## config.mk

```make
export PLATFORM = ihp-sg13g2
export DESIGN_NAME = stage_memory
export DESIGN_NICKNAME = d
export VERILOG_FILES = /design/src/rtl/mem_stage_pkg.sv /design/src/rtl/mem_lane_seq.sv /design/src/rtl/stage_memory.sv
export SDC_FILE = /design/constraint.sdc
export NUM_CORES = 1
export LEC_CHECK = 0
export ABC_AREA = 0
export BUFFER_PORTS_ARGS = -buffer_cell sg13g2_buf_2
export CORE_MARGIN = 18
export CORE_UTILIZATION = 59
export CTS_CLUSTER_DIAMETER = 150
export DETAILED_ROUTE_END_ITERATION = 10
export PLACE_DENSITY = 0.86
export SLEW_MARGIN = 20
export SYNTH_ARGS = -nofsm -noshare
export SYNTH_HDL_FRONTEND = slang
export SYNTH_SLANG_ARGS = --single-unit
```

## constraint.sdc

```tcl
create_clock -name clk -period 2 [get_ports clk]
set_clock_uncertainty 0.1 [all_clocks]
set_input_delay 0.2 -clock clk [delete_from_list [all_inputs] [get_ports clk]]
set_output_delay 0.2 -clock clk [all_outputs]
set_load 0.02 [all_outputs]
```

## src/rtl/mem_stage_pkg.sv

```systemverilog
// Shared types for the vector memory stage: writeback source encoding,
// lane-sequencer states and a lane-counter width helper.
package mem_stage_pkg;

  typedef enum logic [1:0] {
    ALU = 2'b00,
    MEM = 2'b01,
    IMM = 2'b10
  } wr_src_t;

  typedef enum logic [1:0] {
    IDLE,
    STORE,
    LOAD,
    DRAIN
  } mem_state_t;

  // A single-lane vector still needs a 1-bit counter.
  function automatic int lane_bits(input int n);
    return (n > 1) ? $clog2(n) : 1;
  endfunction

endpackage

```

## src/rtl/mem_lane_seq.sv

```systemverilog
// Lane sequencer: walks a vector load/store one lane per cycle over the
// single data-memory port and raises stall until the final cycle.
module mem_lane_seq
  import mem_stage_pkg::*;
#(
  parameter int registerSize = 8,
  parameter int vectorSize   = 4,
  parameter int addrWidth    = 16
) (
  input  logic                                     clk,
  input  logic                                     rst,
  input  logic                                     valid_in,
  input  logic                                     is_store,
  input  logic                                     is_load,
  input  logic [registerSize-1:0]                  base,
  input  logic [vectorSize-1:0][registerSize-1:0]  operand,
  output logic                                     stall,
  output logic [addrWidth-1:0]                     mem_addr,
  output logic [registerSize-1:0]                  mem_wdata,
  output logic                                     mem_we,
  output logic                                     wb_load,
  output logic                                     cap_en,
  output logic [lane_bits(vectorSize)-1:0]         cap_lane
);

  localparam int LW = lane_bits(vectorSize);
  localparam logic [LW-1:0] LAST = LW'(vectorSize - 1);

  mem_state_t    state, state_next;
  logic [LW-1:0] lane, lane_next;
  logic          rd, fin, pass;

  always_ff @(posedge clk) begin
    if (rst) begin
      state <= IDLE;
      lane  <= '0;
    end else begin
      state <= state_next;
      lane  <= lane_next;
    end
  end

  // Everything is gated by rst so an abandoned operation issues nothing more.
  always_comb begin
    state_next = state;
    lane_next  = lane;
    mem_we     = 1'b0;
    rd         = 1'b0;
    cap_en     = 1'b0;
    cap_lane   = lane - LW'(1);
    fin        = 1'b0;
    pass       = 1'b0;
    if (!rst) begin
      case (state)
        IDLE: begin
          if (is_store) begin
            mem_we = 1'b1;
            if (vectorSize == 1) begin
              fin = 1'b1;
            end else begin
              state_next = STORE;
              lane_next  = LW'(1);
            end
          end else if (is_load) begin
            rd = 1'b1;
            if (vectorSize == 1) begin
              state_next = DRAIN;
            end else begin
              state_next = LOAD;
              lane_next  = LW'(1);
            end
          end else if (valid_in) begin
            pass = 1'b1;
          end
        end
        STORE: begin
          mem_we = 1'b1;
          if (lane == LAST) begin
            fin        = 1'b1;
            state_next = IDLE;
            lane_next  = '0;
          end else begin
            lane_next = lane + LW'(1);
          end
        end
        LOAD: begin
          rd     = 1'b1;
          cap_en = 1'b1;
          if (lane == LAST) begin
            state_next = DRAIN;
            lane_next  = '0;
          end else begin
            lane_next = lane + LW'(1);
          end
        end
        DRAIN: begin
          cap_en     = 1'b1;
          cap_lane   = LAST;
          fin        = 1'b1;
          state_next = IDLE;
          lane_next  = '0;
        end
        default: begin
          state_next = IDLE;
          lane_next  = '0;
        end
      endcase
    end
  end

  // Lane is held at 0 in IDLE, so the first access of an op uses the base.
  always_comb begin
    mem_addr  = '0;
    mem_wdata = '0;
    if (mem_we || rd) mem_addr = addrWidth'(base) + addrWidth'(lane);
    if (mem_we) mem_wdata = operand[lane];
  end

  assign stall   = (mem_we | rd) & ~fin;
  assign wb_load = fin | pass;

endmodule

```

## src/rtl/stage_memory.sv

```systemverilog
// Vector memory stage top: load lane buffer, writeback source selection
// and the registered writeback interface to the register file.
module stage_memory
  import mem_stage_pkg::*;
#(
  parameter int registerSize = 8,
  parameter int vectorSize   = 4,
  parameter int addrWidth    = 16
) (
  input  logic                                     clk,
  input  logic                                     rst,
  input  logic                                     valid_in,
  input  logic                                     mem_write_in,
  input  logic [1:0]                               write_reg_from_in,
  input  logic [3:0]                               reg_to_write_in,
  input  logic                                     reg_wr_en_sc_in,
  input  logic                                     reg_wr_en_vec_in,
  input  logic [registerSize-1:0]                  immediate_in,
  input  logic [vectorSize-1:0][registerSize-1:0]  operand_in,
  output logic                                     stall,
  output logic [addrWidth-1:0]                     mem_addr,
  output logic [registerSize-1:0]                  mem_wdata,
  output logic                                     mem_we,
  input  logic [registerSize-1:0]                  mem_rdata,
  output logic                                     wb_valid,
  output logic [vectorSize-1:0][registerSize-1:0]  wb_data,
  output logic [3:0]                               wb_reg,
  output logic                                     wb_en_sc,
  output logic                                     wb_en_vec
);

  localparam int LW = lane_bits(vectorSize);

  logic          is_store, is_load;
  logic          wb_load, cap_en;
  logic [LW-1:0] cap_lane;

  logic [vectorSize-1:0][registerSize-1:0] load_buf, wb_next;
  logic                                    en_sc_next, en_vec_next;

  assign is_store = valid_in & mem_write_in;
  assign is_load  = valid_in & ~mem_write_in & (wr_src_t'(write_reg_from_in) == MEM);

  mem_lane_seq #(
    .registerSize(registerSize),
    .vectorSize  (vectorSize),
    .addrWidth   (addrWidth)
  ) u_seq (
    .clk      (clk),
    .rst      (rst),
    .valid_in (valid_in),
    .is_store (is_store),
    .is_load  (is_load),
    .base     (immediate_in),
    .operand  (operand_in),
    .stall    (stall),
    .mem_addr (mem_addr),
    .mem_wdata(mem_wdata),
    .mem_we   (mem_we),
    .wb_load  (wb_load),
    .cap_en   (cap_en),
    .cap_lane (cap_lane)
  );

  always_ff @(posedge clk) begin
    if (rst) begin
      load_buf <= '0;
    end else if (cap_en) begin
      load_buf[cap_lane] <= mem_rdata;
    end
  end

  // The last load lane arrives during DRAIN, so it bypasses load_buf here.
  always_comb begin
    wb_next     = operand_in;
    en_sc_next  = reg_wr_en_sc_in;
    en_vec_next = reg_wr_en_vec_in;
    if (is_store) begin
      en_sc_next  = 1'b0;
      en_vec_next = 1'b0;
    end else if (is_load) begin
      wb_next                 = load_buf;
      wb_next[vectorSize-1]   = mem_rdata;
    end else if (wr_src_t'(write_reg_from_in) == IMM) begin
      wb_next    = '0;
      wb_next[0] = immediate_in;
    end
  end

  always_ff @(posedge clk) begin
    if (rst) begin
      wb_valid  <= 1'b0;
      wb_data   <= '0;
      wb_reg    <= '0;
      wb_en_sc  <= 1'b0;
      wb_en_vec <= 1'b0;
    end else begin
      wb_valid <= wb_load;
      if (wb_load) begin
        wb_data   <= wb_next;
        wb_reg    <= reg_to_write_in;
        wb_en_sc  <= en_sc_next;
        wb_en_vec <= en_vec_next;
      end else begin
        wb_reg    <= '0;
        wb_en_sc  <= 1'b0;
        wb_en_vec <= 1'b0;
      end
    end
  end

endmodule

```

; Word level (Yosys, flattened, before mapping)
; Cells that the tools add are included.
[word_totals]
memories = 0
ff_bits = 75
word_cells = 84
ram_bits = 0
romBits = 0
latchBits = 0
out_inout_bits = 65
[op_classes]
n_addsub = 3
reduce_logical = 8
n_eq_ne = 9
mux = 38
bitwise = 9
n_mul = 0
magnitude_cmp = 3
div_mod_pow = 0
shifts = 0
[op_table]
columns = operator, n
row1 = 32-bit 2-to-1 mux, 3
row2 = 32-bit bitwise mux, 1
row3 = 8-bit 2-to-1 mux, 3
row4 = 2-bit 2-to-1 mux, 9
row5 = 8-bit binary-select mux with 2-bit select, 1
row6 = 8-bit demux with 2-bit select, 1
row7 = 16-bit 2-to-1 mux, 1
row8 = 1-bit 2-to-1 mux, 14
row9 = 8-bit by 2-bit adder with 9-bit output, 1
row10 = "2-bit equality test, second input constant", 4
row11 = 2-bit one-hot mux with 4 select lines, 1
row12 = "2-bit by 3-bit less-than comparator with 1-bit output, second input constant", 2
row13 = 1-bit one-hot mux with 2 select lines, 3
row14 = 2-bit one-hot mux with 3 select lines, 1
row15 = 2-bit OR reduction, 3
row16 = 1-bit bitwise AND, 4
row17 = "2-bit by 1-bit equality test with 1-bit output, second input constant", 2
row18 = "2-bit by 1-bit inequality test with 1-bit output, second input constant", 2
row19 = "3-bit inequality test, second input constant", 1
row20 = 1-bit NOT, 3
row21 = 3-bit AND reduction, 1
row22 = 3-bit OR reduction, 1
row23 = "2-bit by 1-bit adder with 2-bit output, second input constant", 1
row24 = "2-bit by 1-bit greater-or-equal comparator with 1-bit output, second input constant", 1
row25 = other kinds (5), 6

; Longest topological paths before layout
; Gate-level depths: netlist of run 1.
[logic_depth]
word_depth = 10
depth_mapped = 7
ltp_nobuf = 4

; Hierarchy
; A second synthesis of run 1 with hierarchy kept.
[unflattened]
cells_unflattened = 423
area_unflattened_um2 = 7165.6
[by_module_without_submodules]
columns = module, cells_each, instances, area_each_um2
row1 = stage_memory, 318, 1, 5681.5
row2 = mem_lane_seq, 105, 1, 1484.1

; Worst setup path before layout of run 1
; Ideal clock, no wire load.
[synth_timing]
path_kind = in2out
from = input write_reg_from_in[1]
to = output mem_addr[5]
t_arrival_ns = 1.095
setup_slack_ns = 0.605
path_buffers = 3
stages = 7
path_cell_list = buf_4 -> nor2b_1 -> buf_2 -> o21ai_1 -> a21o_1 -> buf_2 -> nor4_1
[synth_via]
elab_chain_len = 8
[synth_lines]
columns = item, line_no
row1 = "start, declared", stage_memory.sv:14  ; input logic [1:0] write_reg_from_in,
row2 = 2-bit by 1-bit equality test with 1-bit output, stage_memory.sv:42  ; assign is_load = valid_in & ~mem_write_in & (wr_src_t'(write_reg_from_in) == MEM);
row3 = 1-bit bitwise AND, stage_memory.sv:42
row4 = 1-bit 2-to-1 mux, mem_lane_seq.sv:64  ; end else if (is_load) begin
row5 = 1-bit 2-to-1 mux, mem_lane_seq.sv:56  ; if (is_store) begin
row6 = 1-bit one-hot mux with 2 select lines, mem_lane_seq.sv:54  ; case (state)
row7 = 1-bit 2-to-1 mux, mem_lane_seq.sv:53  ; if (!rst) begin
row8 = 1-bit logical OR, mem_lane_seq.sv:115  ; if (mem_we || rd) mem_addr = addrWidth'(base) + addrWidth'(lane);
row9 = 16-bit 2-to-1 mux, mem_lane_seq.sv:115
row10 = "end, declared", stage_memory.sv:21  ; output logic [addrWidth-1:0] mem_addr,
; Every way passes these cells.

; Final worst setup path of run 1
[layout_timing]
from = register u_seq.lane[0]
to = output mem_addr[5]
[layout_via]
elab_chain_len = 2
[layout_lines]
columns = item, line_no
row1 = "start, declared", mem_lane_seq.sv:30  ; logic [LW-1:0] lane, lane_next;
row2 = "start signal, assigned", mem_lane_seq.sv:39  ; lane <= lane_next;
row3 = 8-bit by 2-bit adder with 9-bit output, mem_lane_seq.sv:115
row4 = 16-bit 2-to-1 mux, mem_lane_seq.sv:115
; Every way passes these cells.

==> results.toml, run 1 <==
[status]
run_status = "finished with violations"
violations = "max-fanout violations"

[route]
avgRoutedWirePerCell_um = 27.2
via_per_inst = 6.29
ant_nets = 0
drt-pass1-iter-count = 5
vias = 4827
drt-total-wl_um = 20900
drt_iter0_drc = 409
drc = 0

[global_routing]
antenna_found_initial = 0
grt_pass1_wl_um = 32500
grt_overflow = 0
track_usage_pct = 12.1
grt_max_degree = 17
grt_pass1_vias = 4645

[sta]
final_hold_viol_count = 0
max_freq_mhz = 549
finalSetupTns_ps = 0
rsz0062_at_grt = "no"
finalSetupViolations = 0
period_share_pct = 91.0
slew_headroom_pct = 86.0
maxSlewViolCount = 0
tightest_slew_ps = 352
drv_fanout = 1
period_needed_ps = 1820

[worst_setup_path]
end_kind = "output port"
crit_path_max_fanout = 7
required_ps = 1700
regToRegSetupSlack_ps = 470
start_kind = "flop"
critPathLaunch = "u_seq.lane[0]"
critPathKind = "reg -> out"
crit_arrival_ps = 1520
r2r-start = "u_seq.lane[1]"

[floorplan]
dieArea_um2 = 23400
io_pins = 125
initial_utilization_pct = 61.2
die_w_um = 153
nWellTaps = 0
coreArea_um2 = 13200
die_h_um = 153
rows = 30

[flow_run]
cap_violations = 0

[clock_tree]
cts_tree = "done"
root_buffer = "buf_4"
cts_buffers = 17
clock_path_buffers = 2
htree_levels = 4
clk-insertion-delay-late_ps = 330
clkSlewWorstSetupHoldPaths_ps = 30
cts.sinks = 67

[place]
gp_congestion = 0.549
dp_hpwl_um = 16600
numPortBuffers = 117

[logic_synthesis]
synthTopCellsByArea = "dfrbpq_1, a221oi_1, and2_1"
yosys.area.top_type = "dfrbpq_1"
synth_cells = 527
netlist_area_um2 = 8090
synth.distinct_cells = 35
ys_seq_area_share_pct = 40.6
synthFlopType = "dfrbpq_1"
ys_top_cells_by_count = "dfrbpq_1, and2_1, a21oi_1"
synth_top_cell_area_share_pct = 40.6
ys_ff_latch = 67
ys_warn_count = 1
post-synth-top-count-cell = "dfrbpq_1"
syn_avg_cell_area_um2 = 15.3

[finish]
final_util_pct = 77.8
n_antenna_cell = 0
fin_nets = 816
layout-drive-gt1-share_pct = 19.0
largest_reg_flops = 32
area_growth_pct = 27.3
ff_latch_area_um2 = 3280
final.fill_count = 569
multi_input_area_um2 = 4000

[power_and_ir_drop]
clkPwrFrac_pct = 29.6
p_comb_share_pct = 15.4
power_frac_seq_pct = 54.9
sw_frac_of_total_pct = 21.2
vdd_drop_max_v = 0.0103
p_sw_uw = 738
leakagePower_nw = 248
p_per_area_nw_per_um2 = 338
intPower_mw = 2.74

[worst_hold_path]
hold_class = "in -> reg"
worstHoldStart = "operand_in[13]"
==> final cells by class <==
cell class	count	area share [%]
inverter	32	1.69
clock buffer	17	3.81
timing repair buffer	201	17.8
clock inverter	13	0.687
tie	74	5.22
sequential	67	31.9
multi-input combinational	363	38.9
==> layer usage <==
metal   wire [um]  vias to the layer above  part of all wire [%]  GRT usage, %
Metal4       1660                        5                   8.0         0.627
Metal2      10400                     2185                    50          31.4
Metal5         20                        -                 0.096             0
Metal1          -                     2327                     -             -
Metal3       8840                      310                    42          18.1
==> per-stage QoR <==
| step | power [mW] | setup WS (ps) | cells | hold slack (ps) | instance area (um^2) |
|---|---|---|---|---|---|
| after floorplan | 2.26 | 605 | 599 | 181 | 8610 |
| after global placement | 2.41 | 401 | 719 | 194 | 9510 |
| after detailed placement | 2.43 | 293 | 719 | 195 | 9510 |
| after CTS | 3.47 | 110 | 765 | 3.68 | 10200 |
| after global routing | 3.60 | 44.5 | 767 | 0.921 | 10300 |
| final | 3.48 | 180 | 767 | 16.5 | 10300 |
==> cell usage in the layout, fill, tap and decap left out, types with 7 or more instances in the layout <==
| cell type | netlist | routed |
|---|---|---|
| a21o_1 | 9 | 9 |
| a21oi_1 | 35 | 35 |
| a221oi_1 | 33 | 33 |
| a22oi_1 | 26 | 26 |
| and2_1 | 38 | 38 |
| and3_1 | 24 | 24 |
| and4_1 | 8 | 8 |
| buf_1 | 28 | 65 |
| buf_2 | 22 | 118 |
| buf_8 | 5 | 16 |
| dfrbpq_1 | 67 | 67 |
| dlygate4sd3_1 | 0 | 18 |
| inv_1 | 32 | 45 |
| mux4_1 | 8 | 8 |
| nand2_1 | 29 | 29 |
| nand2b_1 | 27 | 27 |
| nor2_1 | 18 | 18 |
| nor3_1 | 34 | 34 |
| nor4_1 | 11 | 9 |
| o21ai_1 | 28 | 28 |
| tiehi | 1 | 67 |
| tielo | 1 | 7 |
| xnor2_1 | 9 | 9 |
==> critical path: stages, from the launching register on <==
cell,delay [ps]
dfrbpq_1,280
buf_2,170
a22oi_1,160
nor3_1,210
nor2_1,70
nor4_1,150
buf_2,140
==> timing repair <==
| action | in CTS | in global routing |
|---|---|---|
| hold buffers | 16 | 2 |
| resized for setup | 0 | 3 |
| setup endpoints to repair | 0 | 3 |
| setup buffers | 0 | 0 |
| hold endpoints to repair | 31 | 2 |
==> final timing paths <==
check | end | cells after the start
max | mem_addr[5] | 6
min | wb_data[13] | 3
max reg2reg | wb_data[23] | 6
min reg2reg | load_buf[23] | 2
==> cell families after synthesis <==
| kind of cell | Yosys count | share of synthesized area (%) |
|---|---|---|
| DFF | 67 | 40.6 |
| muxes | 9 | 3.99 |
| xor gates and xnor gates | 10 | 1.79 |
| buffers and inverters | 95 | 10.0 |
| AOI/OAI and AO/OA | 133 | 18.2 |
| and+or+nand+nor | 211 | 25.2 |
| other | 2 | 0.179 |
==> power by group through the flow <==
| stage | Sequential [mW] | Combinational [mW] | Clock, mW |
|---|---|---|---|
| 2_1_floorplan | 1.95 | 0.313 | 0 |
| 3_3_place_gp | 1.93 | 0.488 | 0 |
| 3_5_place_dp | 1.93 | 0.501 | 0 |
| 4_1_cts | 1.91 | 0.522 | 1.04 |
| 5_1_grt | 1.91 | 0.579 | 1.11 |
| 6_report | 1.91 | 0.537 | 1.03 |
Power figures use the tool's default switching activity.
==> run 2, diff against run 1 <==
--- a/config.mk
+++ b/config.mk
@@ -7,11 +7,12 @@
 export LEC_CHECK = 0
 export ABC_AREA = 0
 export BUFFER_PORTS_ARGS = -buffer_cell sg13g2_buf_2
+export CORE_ASPECT_RATIO = 0.6
 export CORE_MARGIN = 18
-export CORE_UTILIZATION = 59
+export CORE_UTILIZATION = 50
 export CTS_CLUSTER_DIAMETER = 150
 export DETAILED_ROUTE_END_ITERATION = 10
-export PLACE_DENSITY = 0.86
+export PLACE_DENSITY = 0.77
 export SLEW_MARGIN = 20
 export SYNTH_ARGS = -nofsm -noshare
 export SYNTH_HDL_FRONTEND = slang
==> constraint.sdc (replaced) <==
create_clock -name clk -period 1.6 [get_ports clk]
set_clock_uncertainty 0.1 [all_clocks]
set_input_delay 0.16 -clock clk [delete_from_list [all_inputs] [get_ports clk]]
set_output_delay 0.16 -clock clk [all_outputs]
set_load 0.02 [all_outputs]
==> results.toml, run 2 (synthesis results as in run 1) <==
[worst_setup_path]
cp_top_family = "buffers and inverters"
regToRegEndpoint = "wb_data[16]"
critical_path.cell_chain = "buf_1 > buf_2 > mux4_1 > and2_1 > buf_2"
critPathLaunch = "u_seq.lane[0]"
worst-path-stages = 5
r2r-start = "u_seq.lane[0]"
end_kind = "output port"
cp_common_cell = "buf_2"
critPathKind = "reg -> out"
crit_arrival_ps = 1300
slowest_delay_ps = 300
crit_buf_inv = 3
crit_path_end = "mem_wdata[5]"
required_ps = 1340
cp_slowest_cell = "mux4_1"
crit_path_max_fanout = 7
start_kind = "flop"
r2r_cells = 8
regToRegSetupSlack_ps = 100

[finish]
design_area_um2 = 10900
area_growth_pct = 35.1
layout_common_cells = "buf_2, buf_1, tiehi"
final_util_pct = 70.6
n_antenna_cell = 0
fin_nets = 836
largest_reg_flops = 32
final_common_cell = "buf_2"
layout-drive-gt1-share_pct = 19.9
finalNonFillerCells = 787

[route]
drt-pass1-iter-count = 5
vias = 4776
ant_nets = 0
avgRoutedWirePerCell_um = 28.4
drt-total-wl_um = 22300
via_per_inst = 6.07
drt_iter0_drc = 415
drc = 0

[sta]
maxSlewViolCount = 0
slew_headroom_pct = 85.8
max_freq_mhz = 642
finalSetupTns_ps = 0
drv_fanout = 1
finalSetupViolations = 0
period_share_pct = 97.3
period_needed_ps = 1560
final_hold_viol_count = 0
fin_hold_ws_ps = 20.8
tightest_slew_ps = 357

[power_and_ir_drop]
intPower_mw = 4.20
power_frac_seq_pct = 45.5
clkPwrFrac_pct = 40.8
leakagePower_nw = 356
p_sw_mw = 1.06
p_per_area_nw_per_um2 = 481
p_comb_share_pct = 13.6
vdd_drop_max_v = 0.00652
sw_frac_of_total_pct = 20.2

[global_routing]
track_usage_pct = 10.7
grt_max_degree = 17
grt_overflow = 0
antenna_found_initial = 0
grt_pass1_wl_um = 32700
grt_pass1_vias = 4724

[clock_tree]
clock_path_buffers = 2
htree_levels = 4
clkSlewWorstSetupHoldPaths_ps = 30
cts_tree = "done"
cts_buffers = 17
clk-insertion-delay-late_ps = 300
root_buffer = "buf_8"
cts.sinks = 67

[worst_hold_path]
whs_path_depth = 3
hold_class = "in -> reg"

[floorplan]
coreArea_um2 = 15500
dieArea_um2 = 26900
die_w_um = 200
rows = 25
die_h_um = 135
io_pins = 125
initial_utilization_pct = 52.3
nWellTaps = 0

[flow_run]
cap_violations = 0

[place]
gp_congestion = 0.505
dp_hpwl_um = 17500
numPortBuffers = 117
dp.cells = 721
postPlaceCellArea_um2 = 9570

[status]
violations = "max-fanout violations"
run_status = "finished with violations"
-- run 2: cell types whose count changed in the layout (fill, tap and decap cells not counted), sizes merged --
| cell | change |
|---|---|
| dlygate4sd3 | +8 |
| buf | +12 |
-- run 2: worst min path at each step --
stage	from	to	slack (ps)
floorplan	reg_to_write_in[0]	wb_reg[0]	150
global placement	load_buf[9]	load_buf[9]	190
detailed placement	wb_data[13]	wb_data[13]	200
CTS	operand_in[13]	wb_data[13]	2
global route	operand_in[18]	wb_data[18]	0.7
finish	operand_in[31]	wb_data[31]	20
-- run 2: worst register-to-register path: cells and delay by family, from the launching register on --
family / cells / stage delay [ps]
buffers and inverters: 4 / 500
AOI/OAI and AO/OA: 3 / 370
DFF: 1 / 200
and+or+nand+nor: 1 / 180
-- run 2: power groups by stage --
stage          Sequential [mW]  Combinational, mW  Clock, mW
5_1_grt                   2.40              0.768       2.25
3_5_place_dp              2.41              0.638          0
3_3_place_gp              2.41              0.625          0
2_1_floorplan             2.43              0.392          0
4_1_cts                   2.40              0.685       2.17
6_report                  2.39              0.716       2.15
-- run 2: metal layers --
| layer | up-vias | global-route usage, % | wire, um |
|---|---|---|---|
| Metal5 | - | 0 | 58 |
| Metal4 | 6 | 0.101 | 1050 |
| Metal3 | 229 | 19.1 | 10700 |
| Metal2 | 2169 | 24.3 | 10500 |
| Metal1 | 2372 | - | - |
-- run 2: final cells by class --
cell class                      instances  area, um^2
Sequential cell                        67        3290
Tie cell                               74         537
Clock buffer                           17         749
Clock inverter                         13        70.8
Inverter                               32         174
Multi-Input combinational cell        363        4000
Timing Repair Buffer                  221        2100
Fill cell                             746        4540
-- run 2: through the flow --
stage	total power, mW	setup WS [ps]
CTS	5.25	14.6
finish	5.26	42.9
floorplan	2.82	285
global route	5.42	-2.05
global placement	3.04	206
detailed placement	3.05	148
-- run 2: repair_timing --
action                                  in CTS  in global routing
hold endpoints to repair                    31                  0
pin swaps                                    1                  3
setup buffers                                3                  7
gates resized for setup                      3                  5
endpoints found under the setup margin       4                 12
hold buffers                                26                  0
==> run 3, diff against run 2 <==
==> constraint.sdc (replaced) <==
create_clock -name clk -period 1.4 [get_ports clk]
set_clock_uncertainty 0.1 [all_clocks]
set_input_delay 0.14 -clock clk [delete_from_list [all_inputs] [get_ports clk]]
set_output_delay 0.14 -clock clk [all_outputs]
set_load 0.02 [all_outputs]
==> results.toml, run 3 (synthesis results as in run 1) <==
[status]
run_status = "finished with violations"
violations = "max-fanout violations, negative setup slack"

[clock_tree]
root_buffer = "buf_8"
cts_tree = "done"
clk-insertion-delay-late_ps = 300
clkSlewWorstSetupHoldPaths_ps = 30
htree_levels = 4
cts_buffers = 17
cts.sinks = 67
clock_path_buffers = 2

[sta]
drv_fanout = 1
slew_headroom_pct = 88.9
maxSlewViolCount = 0
tightest_slew_ps = 278
rsz0062_at_grt = "yes"
finalSetupViolations = 9
max_freq_mhz = 674
worst_slack_ps = -83.5
period_needed_ps = 1480
period_share_pct = 106
final_hold_viol_count = 0

[worst_hold_path]
hold_class = "in -> reg"
worstHoldStart = "operand_in[31]"
hold_end = "wb_data[31]"
whs_path_depth = 3

[finish]
layout-drive-gt1-share_pct = 23.4
fin_nets = 868
layout_common_cells = "buf_2, buf_1, tiehi"
final_common_cell = "buf_2"
area_growth_pct = 41.7
n_antenna_cell = 0
largest_reg_flops = 32
final.fill_count = 687

[worst_setup_path]
start_kind = "flop"
crit_path_max_fanout = 4
r2r-start = "u_seq.state[1]"
regToRegSetupSlack_ps = 50
critPathKind = "reg -> out"
end_kind = "output port"
r2r_cells = 6
crit_arrival_ps = 1240
required_ps = 1160
regToRegEndpoint = "wb_data[4]"

[route]
drt-metal2-wl_um = 11300
dr_wl_metal4_um = 1230
vias = 5087
drt-pass1-iter-count = 5
ant_nets = 0
drt-total-wl_um = 23900
avgRoutedWirePerCell_um = 29.1
drc = 0
via_per_inst = 6.21
wl_metal3_um = 11200
drt_iter0_drc = 593

[floorplan]
nWellTaps = 0
initial_utilization_pct = 52.3
die_w_um = 200
dieArea_um2 = 26900
coreArea_um2 = 15500
io_pins = 125
rows = 25
die_h_um = 135

[power_and_ir_drop]
total_power_mw = 6.12
p_per_area_nw_per_um2 = 534
leakagePower_nw = 339
vdd_drop_max_v = 0.0142

[place]
gp_congestion = 0.505
numPortBuffers = 117
preCtsSetupSlack_ps = -14.4
dp_hpwl_um = 18300

[global_routing]
antenna_found_initial = 0
grt_pass1_vias = 4930
grt_overflow = 0
track_usage_pct = 11.5
grt_pass1_wl_um = 34800
grt_max_degree = 17

[flow_run]
cap_violations = 0
[run 3: cell types whose count changed in the layout (fill, tap and decap cells not counted), sizes merged]
cell and change:
buf +23, dlygate4sd3 +9
[run 3: critical path: stages (launching register included)]
cell and delay, ps:
dfrbpq_2 200, a22oi_1 180, buf_2 140, buf_2 80, nor2_2 30, xnor2_1 100, nor3_1 100, buf_2 120
[run 3: worst max-delay path by stage]
| stage | start | end | slack (ps) | depth (start not counted) |
|---|---|---|---|---|
| after CTS | u_seq.lane[0] | mem_addr[2] | -50 | 7 |
| after global placement | u_seq.lane[1] | load_buf[22] | 60 | 6 |
| after detailed placement | u_seq.lane[1] | load_buf[21] | -10 | 6 |
| after floorplan | write_reg_from_in[1] | mem_addr[5] | 130 | 7 |
| final | u_seq.lane[1] | mem_addr[2] | -80 | 7 |
| after global routing | u_seq.lane[1] | mem_addr[2] | -170 | 7 |
[run 3: cell type report]
class / count / area (um^2) / area share (%)
Multi-Input combinational cell: 363 / 4060 / 35.4
Clock buffer: 17 / 749 / 6.54
Tie cell: 74 / 537 / 4.69
Sequential cell: 67 / 3290 / 28.7
Clock inverter: 13 / 70.8 / 0.618
Timing Repair Buffer: 253 / 2580 / 22.5
Inverter: 32 / 174 / 1.52
[run 3: timing repair]
action,CTS,global route
gates cloned,0,0
setup endpoints to repair,19,25
hold endpoints to repair,50,0
resized for setup,15,22
pin swaps,6,14
hold buffers,35,0
setup buffers,13,11
[run 3: report_power, final]
group / internal, mW / switching, mW
logic: 0.421 / 0.487
clock network: 1.74 / 0.744
registers: 2.70 / 0.0327
total: 4.86 / 1.26
[run 3: per-stage QoR]
| stage | hold WS [ps] | std cells | util, % | area (um^2) | setup TNS (ps) |
|---|---|---|---|---|---|
| 6_report | 20.3 | 819 | 74.1 | 11500 | -458 |
| 4_1_cts | 12.1 | 809 | 72.9 | 11300 | -335 |
| 3_3_place_gp | 191 | 731 | 62.8 | 9710 | 0 |
| 2_1_floorplan | 127 | 599 | - | 8610 | 0 |
| 5_1_grt | 17.4 | 819 | 74.1 | 11500 | -1670 |
| 3_5_place_dp | 193 | 731 | 62.8 | 9710 | -14.4 |
[run 3: layer usage]
metal / part of all wire [%] / GRT usage, % / up-vias
Metal1: - / - / 2433
Metal2: 47 / 26.7 / 2372
Metal3: 47 / 19.7 / 259
Metal4: 5.2 / 0.352 / 23
Metal5: 0.41 / 0 / -
